### config.mk
export PLATFORM = ihp-sg13g2
export DESIGN_NAME = speck_block_cipher_param_flat
export DESIGN_NICKNAME = d
export VERILOG_FILES = /design/src/rtl/speck_block_cipher_param_if.sv /design/src/rtl/speck_block_cipher_param.sv /design/src/flat_wrapper.sv
export SDC_FILE = /design/constraint.sdc
export NUM_CORES = 2
export LEC_CHECK = 0
export ABC_AREA = 1
export BUFFER_PORTS_ARGS = -buffer_cell sg13g2_buf_2
export CELL_PAD_IN_SITES_DETAIL_PLACEMENT = 1
export CELL_PAD_IN_SITES_GLOBAL_PLACEMENT = 1
export CORE_MARGIN = 24
export CORE_UTILIZATION = 45
export DETAILED_ROUTE_END_ITERATION = 8
export PLACE_DENSITY = 0.82
export SYNTH_ARGS = -nofsm -noshare
export SYNTH_HDL_FRONTEND = slang
export SYNTH_SLANG_ARGS = --single-unit
export TNS_END_PERCENT = 1
### constraint.sdc
create_clock -name clk -period 5.7 [get_ports clk]
set_input_delay 1.14 -clock clk [delete_from_list [all_inputs] [get_ports clk]]
set_output_delay 1.14 -clock clk [all_outputs]
set_load 0.01 [all_outputs]
### src/rtl/speck_block_cipher_param_if.sv
// Host-side bundle for the SPECK engine: key load, start/done handshake and data.
interface speck_block_cipher_param_if #(
    parameter int WORD      = 32,
    parameter int KEY_WORDS = 4
);
    logic                      key_load;
    logic [WORD*KEY_WORDS-1:0] key;
    logic                      key_ready;
    logic                      start;
    logic                      mode;
    logic [2*WORD-1:0]         din;
    logic                      busy;
    logic                      done;
    logic [2*WORD-1:0]         dout;

    modport master (
        output key_load, key, start, mode, din,
        input  key_ready, busy, done, dout
    );

    modport slave (
        input  key_load, key, start, mode, din,
        output key_ready, busy, done, dout
    );
endinterface

### src/rtl/speck_block_cipher_param.sv
// Iterative SPECK encrypt/decrypt core with on-chip key expansion.
// One round (or one key-schedule step) per clock.
module speck_block_cipher_param #(
    parameter int WORD      = 32,
    parameter int KEY_WORDS = 4,
    parameter int ROUNDS    = 27,
    parameter int ALPHA     = 8,
    parameter int BETA      = 3
) (
    input logic                     clk,
    input logic                     reset,
    speck_block_cipher_param_if.slave bus
);
    localparam int CW = (ROUNDS > 2) ? $clog2(ROUNDS) : 1;
    localparam int LW = KEY_WORDS - 1;
    localparam logic [CW-1:0] LAST_ENC = CW'(ROUNDS - 1);
    localparam logic [CW-1:0] LAST_EXP = CW'(ROUNDS - 2);

    typedef enum logic [1:0] {IDLE, EXPAND, RUN, FINISH} state_t;

    state_t r_state;
    state_t w_next;

    logic [WORD-1:0]   r_x;
    logic [WORD-1:0]   r_y;
    logic [WORD-1:0]   r_rkc;
    logic [2*WORD-1:0] r_dout;
    logic [WORD-1:0]   r_l [LW];
    logic [WORD-1:0]   r_rk [ROUNDS];
    logic [CW-1:0]     r_cnt;
    logic              r_mode;
    logic              r_key_ready;
    logic              r_done;

    logic            w_accept;
    logic            w_key_acc;
    logic            w_start_acc;
    logic            w_exp_last;
    logic            w_run_last;
    logic            w_busy;
    logic [CW-1:0]   w_term;
    logic [CW-1:0]   w_cnt_inc;
    logic [WORD-1:0] w_k;
    logic [WORD-1:0] w_l_new;
    logic [WORD-1:0] w_rk_new;
    logic [WORD-1:0] w_ex;
    logic [WORD-1:0] w_ey;
    logic [WORD-1:0] w_dx;
    logic [WORD-1:0] w_dy;

    function automatic logic [WORD-1:0] ror(input logic [WORD-1:0] v, input int s);
        return (v >> s) | (v << (WORD - s));
    endfunction

    function automatic logic [WORD-1:0] rol(input logic [WORD-1:0] v, input int s);
        return (v << s) | (v >> (WORD - s));
    endfunction

    // FINISH behaves like IDLE for new requests so back-to-back blocks chain.
    assign w_accept    = (r_state == IDLE) || (r_state == FINISH);
    assign w_key_acc   = w_accept && bus.key_load;
    assign w_start_acc = w_accept && bus.start && r_key_ready && !bus.key_load;

    // Shared terminal compare for both round directions.
    assign w_term     = r_mode ? '0 : LAST_ENC;
    assign w_run_last = (r_cnt == w_term);
    assign w_exp_last = (r_cnt == LAST_EXP);
    assign w_cnt_inc  = r_cnt + CW'(1);

    assign w_k      = r_rk[r_cnt];
    assign w_l_new  = (r_rkc + ror(r_l[0], ALPHA)) ^ WORD'(r_cnt);
    assign w_rk_new = rol(r_rkc, BETA) ^ w_l_new;
    assign w_ex     = (ror(r_x, ALPHA) + r_y) ^ w_k;
    assign w_ey     = rol(r_y, BETA) ^ w_ex;
    assign w_dy     = ror(r_x ^ r_y, BETA);
    assign w_dx     = rol((r_x ^ w_k) - w_dy, ALPHA);

    always_ff @(posedge clk or posedge reset) begin
        if (reset) begin
            r_state <= IDLE;
        end else begin
            r_state <= w_next;
        end
    end

    always_comb begin
        w_next = r_state;
        unique case (r_state)
            IDLE, FINISH: begin
                if (w_key_acc) begin
                    w_next = EXPAND;
                end else if (w_start_acc) begin
                    w_next = RUN;
                end else begin
                    w_next = IDLE;
                end
            end
            EXPAND: if (w_exp_last) w_next = IDLE;
            RUN:    if (w_run_last) w_next = FINISH;
            default: w_next = IDLE;
        endcase
    end

    always_comb begin
        w_busy = (r_state == EXPAND) || (r_state == RUN);
    end

    assign bus.busy      = w_busy;
    assign bus.key_ready = r_key_ready;
    assign bus.done      = r_done;
    assign bus.dout      = r_dout;

    always_ff @(posedge clk or posedge reset) begin
        if (reset) begin
            r_x         <= '0;
            r_y         <= '0;
            r_rkc       <= '0;
            r_dout      <= '0;
            r_cnt       <= '0;
            r_mode      <= 1'b0;
            r_key_ready <= 1'b0;
            r_done      <= 1'b0;
            for (int j = 0; j < LW; j++) r_l[j] <= '0;
        end else begin
            r_done <= 1'b0;
            if (r_state == FINISH) begin
                r_dout <= {r_x, r_y};
                r_done <= 1'b1;
            end
            if (w_key_acc) begin
                r_key_ready <= 1'b0;
                r_rkc       <= bus.key[WORD-1:0];
                r_cnt       <= '0;
                for (int j = 0; j < LW; j++) begin
                    r_l[j] <= bus.key[WORD*(j+1) +: WORD];
                end
            end else if (w_start_acc) begin
                r_x    <= bus.din[2*WORD-1:WORD];
                r_y    <= bus.din[WORD-1:0];
                r_mode <= bus.mode;
                r_cnt  <= bus.mode ? LAST_ENC : '0;
            end
            if (r_state == EXPAND) begin
                r_rkc <= w_rk_new;
                for (int j = 0; j < LW - 1; j++) r_l[j] <= r_l[j+1];
                r_l[LW-1] <= w_l_new;
                if (w_exp_last) begin
                    r_cnt       <= '0;
                    r_key_ready <= 1'b1;
                end else begin
                    r_cnt <= w_cnt_inc;
                end
            end
            if (r_state == RUN) begin
                r_x <= r_mode ? w_dx : w_ex;
                r_y <= r_mode ? w_dy : w_ey;
                if (!w_run_last) begin
                    r_cnt <= r_mode ? (r_cnt - CW'(1)) : w_cnt_inc;
                end
            end
        end
    end

    // Key file carries no reset; key_ready guards its validity.
    always_ff @(posedge clk) begin
        if (w_key_acc) begin
            r_rk[0] <= bus.key[WORD-1:0];
        end else if (r_state == EXPAND) begin
            r_rk[w_cnt_inc] <= w_rk_new;
        end
    end
endmodule

### src/flat_wrapper.sv
// flat-port wrapper written by rule: the top's interface ports become plain ports
module speck_block_cipher_param_flat 
#(
    parameter int WORD      = 32,
    parameter int KEY_WORDS = 4,
    parameter int ROUNDS    = 27,
    parameter int ALPHA     = 8,
    parameter int BETA      = 3
)
  (clk, reset, bus_key_load, bus_key, bus_start, bus_mode, bus_din, bus_key_ready, bus_busy, bus_done, bus_dout);
  speck_block_cipher_param_if #(.WORD(WORD), .KEY_WORDS(KEY_WORDS)) bus_i ();
  input logic clk;
  input logic reset;
  input wire logic [$bits(bus_i.key_load)-1:0] bus_key_load;
  input wire logic [$bits(bus_i.key)-1:0] bus_key;
  input wire logic [$bits(bus_i.start)-1:0] bus_start;
  input wire logic [$bits(bus_i.mode)-1:0] bus_mode;
  input wire logic [$bits(bus_i.din)-1:0] bus_din;
  output wire logic [$bits(bus_i.key_ready)-1:0] bus_key_ready;
  output wire logic [$bits(bus_i.busy)-1:0] bus_busy;
  output wire logic [$bits(bus_i.done)-1:0] bus_done;
  output wire logic [$bits(bus_i.dout)-1:0] bus_dout;
  assign bus_i.key_load = bus_key_load;
  assign bus_i.key = bus_key;
  assign bus_i.start = bus_start;
  assign bus_i.mode = bus_mode;
  assign bus_i.din = bus_din;
  assign bus_key_ready = bus_i.key_ready;
  assign bus_busy = bus_i.busy;
  assign bus_done = bus_i.done;
  assign bus_dout = bus_i.dout;
  speck_block_cipher_param #(.WORD(WORD), .KEY_WORDS(KEY_WORDS), .ROUNDS(ROUNDS), .ALPHA(ALPHA), .BETA(BETA)) u_core (.clk(clk), .reset(reset), .bus(bus_i));
endmodule
* Word-level counts from Yosys, hierarchy flattened
Memories as Yosys holds them, arrays and structs flattened.
Index checks and enable logic that the tools add are counted.
** Word-level totals
- Register bits after elaboration :: 266
- Bits in latches :: 0
- Memory bits (writable) :: 864
- ROM bits :: 0
- Input port bits :: 197
- Output and inout bits :: 67
- Logic and storage cells :: 92
- Memories :: 1
** Memories
- u_core.r_rk :: words 27, width 32, read ports 1, clocked after Yosys merged registers in 0, wr ports 1, RTL line speck_block_cipher_param.sv:29 : logic [WORD-1:0] r_rk [ROUNDS];
** Operators by class
- Add/subtract/negate cells :: 5
- Multiply operators :: 0
- Divide/modulo/power cells :: 0
- $lt $le $gt $ge :: 0
- Equal/unequal tests :: 8
- Shift operators :: 0
- Mux-type cells :: 38
- Bitwise operators :: 13
- Reduce and logical (&&, ||, !) cells :: 15
** Operator list (number)
- $mux W32 :: 11
- $mux W96 :: 2
- $xor A32 B32 Y32 :: 5
- $add A32 B32 Y32 :: 2
- $or A24 B32 Y32 :: 2
- $or A32 B3 Y32 :: 2
- $mux W5 :: 10
- $or A29 B32 Y32 :: 1
- $or A32 B8 Y32 :: 1
- $reduce_or A32 Y1 :: 1
- $sub A32 B32 Y32 :: 1
- $xor A32 B5 Y32 :: 1
- $mux W1 :: 10
- $mux W2 :: 4
- $pmux W2 S3 :: 1
- $reduce_and A2 Y1 :: 3
- $add A5 B1 Y5 const B :: 1
- $eq A5 B5 Y1 :: 1
- $eq A5 B5 Y1 const B :: 1
- $sub A5 B1 Y5 const B :: 1
- $eq A2 B2 Y1 const B :: 2
- $logic_and A1 B1 Y1 :: 4
- $ne A2 B1 Y1 const B :: 2
- $reduce_bool A2 Y1 :: 2
- 7 further kinds :: 8

* Logic depth before layout (Yosys ltp)
- Word-level depth :: 10
- Depth in mapped cells :: 47
- Gate-level depth less buffers :: 44

* Worst setup path before layout
Ideal clock, no wire load.
- Path kind :: flip-flop to flip-flop
- Start :: register u_core.r_cnt[1]
- End :: register u_core.r_x[5]
- Library setup time :: 0.124 ns
- Arrival :: 2.998 ns
- Data required time :: 5.576 ns
- Slack :: 2.578 ns
- Stages on the path, launching flop included :: 34
- Buffers on the path :: 18
- Clock period less this slack :: 3.122 ns
- Cells stage by stage :: dfrbpq_1 > buf_16 > nor2_2 > buf_8 > buf_8 > buf_8 > buf_8 > buf_8 > buf_8 > buf_8 > buf_8 > buf_8 > buf_8 > buf_8 > buf_8 > buf_8 > buf_8 > buf_8 > buf_8 > buf_4 > a22oi_1 > a22oi_1 > o21ai_1 > xnor2_1 > xor2_1 > nor2_1 > a21oi_1 > inv_1 > a221oi_1 > o21ai_1 > nand2_1 > nand2_1 > o21ai_1 > a21oi_1
** On the way
- Cells in the longest elaborated chain, start to end :: 6
- Elaborated cells on any way between the ends :: 7
- Those cells by class :: add/sub (1); mux (2); bitwise (3); memory (1)
** Ends and longest elaborated chain
- start: declaration :: RTL line speck_block_cipher_param.sv:30 : logic [CW-1:0] r_cnt;
- start signal: assignment :: RTL line speck_block_cipher_param.sv:141 : r_cnt <= bus.mode ? LAST_ENC : '0;
- start signal: assignment :: RTL line speck_block_cipher_param.sv:151 : r_cnt <= w_cnt_inc;
- start signal: assignment :: RTL line speck_block_cipher_param.sv:158 : r_cnt <= r_mode ? (r_cnt - CW'(1)) : w_cnt_inc;
- $mem_v2 Z27 W32 (*)
- $xor A32 B32 Y32 :: RTL line speck_block_cipher_param.sv:76 : assign w_dx = rol((r_x ^ w_k) - w_dy, ALPHA);
- $sub A32 B32 Y32 :: RTL line speck_block_cipher_param.sv:76
- $or A32 B8 Y32 :: RTL line speck_block_cipher_param.sv:56 : return (v << s) | (v >> (WORD - s));
- $mux W32 (*) :: RTL line speck_block_cipher_param.sv:155 : r_x <= r_mode ? w_dx : w_ex;
- $mux W32 (*) :: RTL line speck_block_cipher_param.sv:154 : if (r_state == RUN) begin
- end signal: assignment :: RTL line speck_block_cipher_param.sv:138 : r_x <= bus.din[2*WORD-1:WORD];
- end signal: assignment :: RTL line speck_block_cipher_param.sv:155
- end: declaration :: RTL line speck_block_cipher_param.sv:24 : logic [WORD-1:0] r_x;
Every way passes the cells marked *; elsewhere a longest branch is shown, timed or not.
A chain may end at the register's enable or synchronous reset.

* Final worst setup path
- Start :: register u_core.r_rkc[3]
- End :: memory u_core.r_rk[14][29]
** On the way
- Cells in the longest elaborated chain, start to end :: 4
** Ends and longest elaborated chain
- start: declaration :: RTL line speck_block_cipher_param.sv:26 : logic [WORD-1:0] r_rkc;
- start signal: assignment :: RTL line speck_block_cipher_param.sv:132 : r_rkc <= bus.key[WORD-1:0];
- start signal: assignment :: RTL line speck_block_cipher_param.sv:144 : r_rkc <= w_rk_new;
- $add A32 B32 Y32 :: RTL line speck_block_cipher_param.sv:71 : assign w_l_new = (r_rkc + ror(r_l[0], ALPHA)) ^ WORD'(r_cnt);
- $xor A32 B5 Y32 :: RTL line speck_block_cipher_param.sv:71
- $xor A32 B32 Y32 :: RTL line speck_block_cipher_param.sv:72 : assign w_rk_new = rol(r_rkc, BETA) ^ w_l_new;
- $mux W32 (no line)
- end: declaration :: RTL line speck_block_cipher_param.sv:29
No other way between the ends.

==> impl_metrics.ini <==
[run_status]
status = finished, violations left
failed_checks = fanout limit

[routing]
drt-initial-drc-count = 3610
ant_nets = 0
wl_metal2_mm = 153
vias = 53094
vias_per_cell = 6.57
drc = 0
dr_wl_metal3_mm = 128
wl_metal4_mm = 15.3
drt-pass1-iter-count = 5
routedWlPerCell_um = 36.7
top_layer_used = Metal5
routed_wl_mm = 297

[placement]
dp_hpwl_mm = 232
port_buffers = 263
gp_congestion = 0.565

[floorplanning]
io_pins = 264
die-area_mm2 = 0.285
rows = 127
core_area_mm2 = 0.233
die_h_um = 534
initial_core_util = 0.456
n_tap_cell = 0
fp.dieW_um = 534

[setup_path]
path_common_cell = nand2_2
r2r-start = u_core.r_rkc[3]$_DFFE_PP0P_
crit_arrival_ns = 4.76
critPathMaxFanout = 8
r2r_slack_ns = 1.24
startpoint_type = flip-flop
max_stage_delay_ns = 0.33
slowest_stage = buf_1
r2r_end = u_core.r_rk[14][29]$_DFFE_PP_
reg2regPathDepth = 38
critPathCaptureType = flip-flop
cp.required_ns = 6.00
critPathKind = reg -> reg

[global_routing]
grt_max_degree = 17
antenna_found_initial = 0
grt_pass1_vias = 53675
gr-usage-all-layers = 0.130
grt_pass1_wl_mm = 433
grt.overflow.total = 0

[sta]
final.setup.tns_ns = 0
fin_crit_ns = 4.46
drv_fanout = 1
worst_pin_slew_ns = 1.05
clock.fmax_ghz = 0.224
setup_viol = 0
hold_viol_final = 0
rsz0062_at_grt = false
slew_headroom = 0.583
slew_viol_final = 0
skew_ns = 0.0272
timing.final.crit_share = 0.782

[synthesis]
ys_warn_count = 1
synth.avg_cell_area_um2 = 16.1
yosysSeqAreaShare = 0.521
synth_ff_type = dfrbpq_1
synth_top_area_cell = dfrbpq_1
ys_seq_elements = 1130
syn-cell-area_mm2 = 0.106
yosys-top-cells-area = dfrbpq_1, a21oi_1, nor2_1
synth_cells = 6619
yosys.area.top_type_share = 0.521
yosysUniqueCellTypes = 38

[clock_tree]
insertion_delay_ns = 0.44
cts_setup_buffers = 0
cts_tree = done
cts-root-buf = buf_16
cts_inserted_buffers = 191
hold_buffers = 0
clock_path_buffers = 4
cts_resized = 0
clk_pin_slew_ns = 0.03
cts.sinks = 1130
htree_levels = 5

[final_layout]
nNetsFinal = 8269
layout-drive-gt1-share = 0.0785
diodes = 0
syn_to_final_growth_pct = 14.8

[hold_path]
hold_depth = 2
whs_endpoint = u_core.bus.dout[25]$_DFFE_PP0P_
holdCritStartpoint = u_core.bus.dout[25]$_DFFE_PP0P_
min_path_type = reg -> reg

[run]
drv_cap = 0
[cell type report]
class,count,area (um^2)
inverter,374,2140
multi-input combinational,4480,41000
tie,864,6270
clock buffer,206,9340
timing repair buffer,1031,7970
sequential,1130,55400
fill,15787,111000
[cell usage in the layout (no fill, tap or decap), types with 5 or more instances in the layout]
cell,netlist,final
nand3b_1,5,5
tiehi,1,864
buf_16,28,206
a21oi_1,1113,1113
inv_1,343,342
and2_1,27,27
nor2_1,973,973
nand2b_1,70,70
nor3_1,15,15
xor2_1,43,43
a221oi_1,129,129
buf_2,54,271
nor4_1,52,52
nand2_2,97,97
nand3_1,254,254
nand2b_2,18,18
dfrbpq_1,1130,1130
nand4_1,25,25
a22oi_1,330,330
nor2b_1,22,22
o21ai_1,344,344
nand2_1,676,676
nor2_2,8,8
inv_2,26,27
a21o_1,85,85
buf_1,404,760
xnor2_1,179,179
or2_1,8,8
[cell families (layout without fill, tap and decap cells)]
kind of cell / after synthesis / in the layout / synth area share
multiplexers: 3 / 3 / 0.000512
AO/OA/AOI/OAI: 2003 / 2003 / 0.186
other: 1 / 864 / 0.0000683
XOR/XNOR: 222 / 222 / 0.0303
buffers and inverters: 1008 / 1611 / 0.0937
flip-flops: 1130 / 1130 / 0.521
AND/OR/NAND/NOR: 2252 / 2252 / 0.168
[worst max-delay path: cells and delay by family, from the launching register on]
kind | cells | cell delay, ns
and+or+nand+nor | 32 | 2.85
buffers and inverters | 3 | 0.77
AOI/OAI and AO/OA | 2 | 0.33
DFF | 1 | 0.25
xor gates and xnor gates | 1 | 0.14
[sequential cells by signal (all words and copies together), names as in the netlist]
register and cells:
u_core.r_state 2, u_core.r_rkc 32, u_core.r_l 96, u_core.r_x 32, u_core.bus.done 1, u_core.r_rk 864
u_core.bus.dout 64, u_core.r_mode 1, u_core.r_y 32, u_core.bus.key_ready 1, u_core.r_cnt 5
[cell usage after synthesis (5+ instances only)]
cell type  number
xnor2_1       179
inv_2          26
dfrbpq_1     1130
buf_2          54
nor2b_1        22
o21ai_1       344
buf_16         28
nand2_1       676
nand2b_1       70
nor2_2          8
nand3_1       254
a22oi_1       330
buf_4          39
and2_1         27
xor2_1         43
a21o_1         85
nand3b_1        5
buf_1         404
nor4_1         52
nand4_1        25
a221oi_1      129
nand2_2        97
a21oi_1      1113
nand2b_2       18
nor3_1         15
or2_1           8
buf_8         108
inv_1         343
nor2_1        973
[per-stage QoR]
stage                     hold slack (ns)  setup slack [ns]  utilization  instances  instance area [um^2]
after floorplan                     0.266              2.08            -       7482                113000
after CTS                           0.291              1.26        0.523       8085                122000
after global routing                0.303             0.879        0.523       8085                122000
after global placement              0.278              1.41        0.483       7879                113000
final                               0.287              1.24        0.523       8085                122000
after detailed placement            0.281              1.31        0.483       7879                113000
[worst max-delay path by stage]
stage / startpoint / end
floorplan: reset / u_core.bus.done$_DFF_PP0_
global placement: u_core.r_cnt[3]$_DFF_PP0_ / u_core.r_x[6]$_DFFE_PP0P_
detailed placement: u_core.r_rkc[3]$_DFFE_PP0P_ / u_core.r_rk[14][29]$_DFFE_PP_
CTS: u_core.r_rkc[3]$_DFFE_PP0P_ / u_core.r_rk[14][28]$_DFFE_PP_
global route: u_core.r_cnt[0]$_DFF_PP0_ / u_core.r_x[6]$_DFFE_PP0P_
finish: u_core.r_rkc[3]$_DFFE_PP0P_ / u_core.r_rk[14][29]$_DFFE_PP_
[per-layer routing]
layer   up-vias  GRT usage
Metal1    25322          -
Metal2    25898      0.322
Metal3     1839      0.203
Metal4       35    0.00634
Metal5        -   0.000822
Power is left out: the tool's default activity adds up to more than one toggle a clock period on the data nets, which glitch-free logic cannot reach.
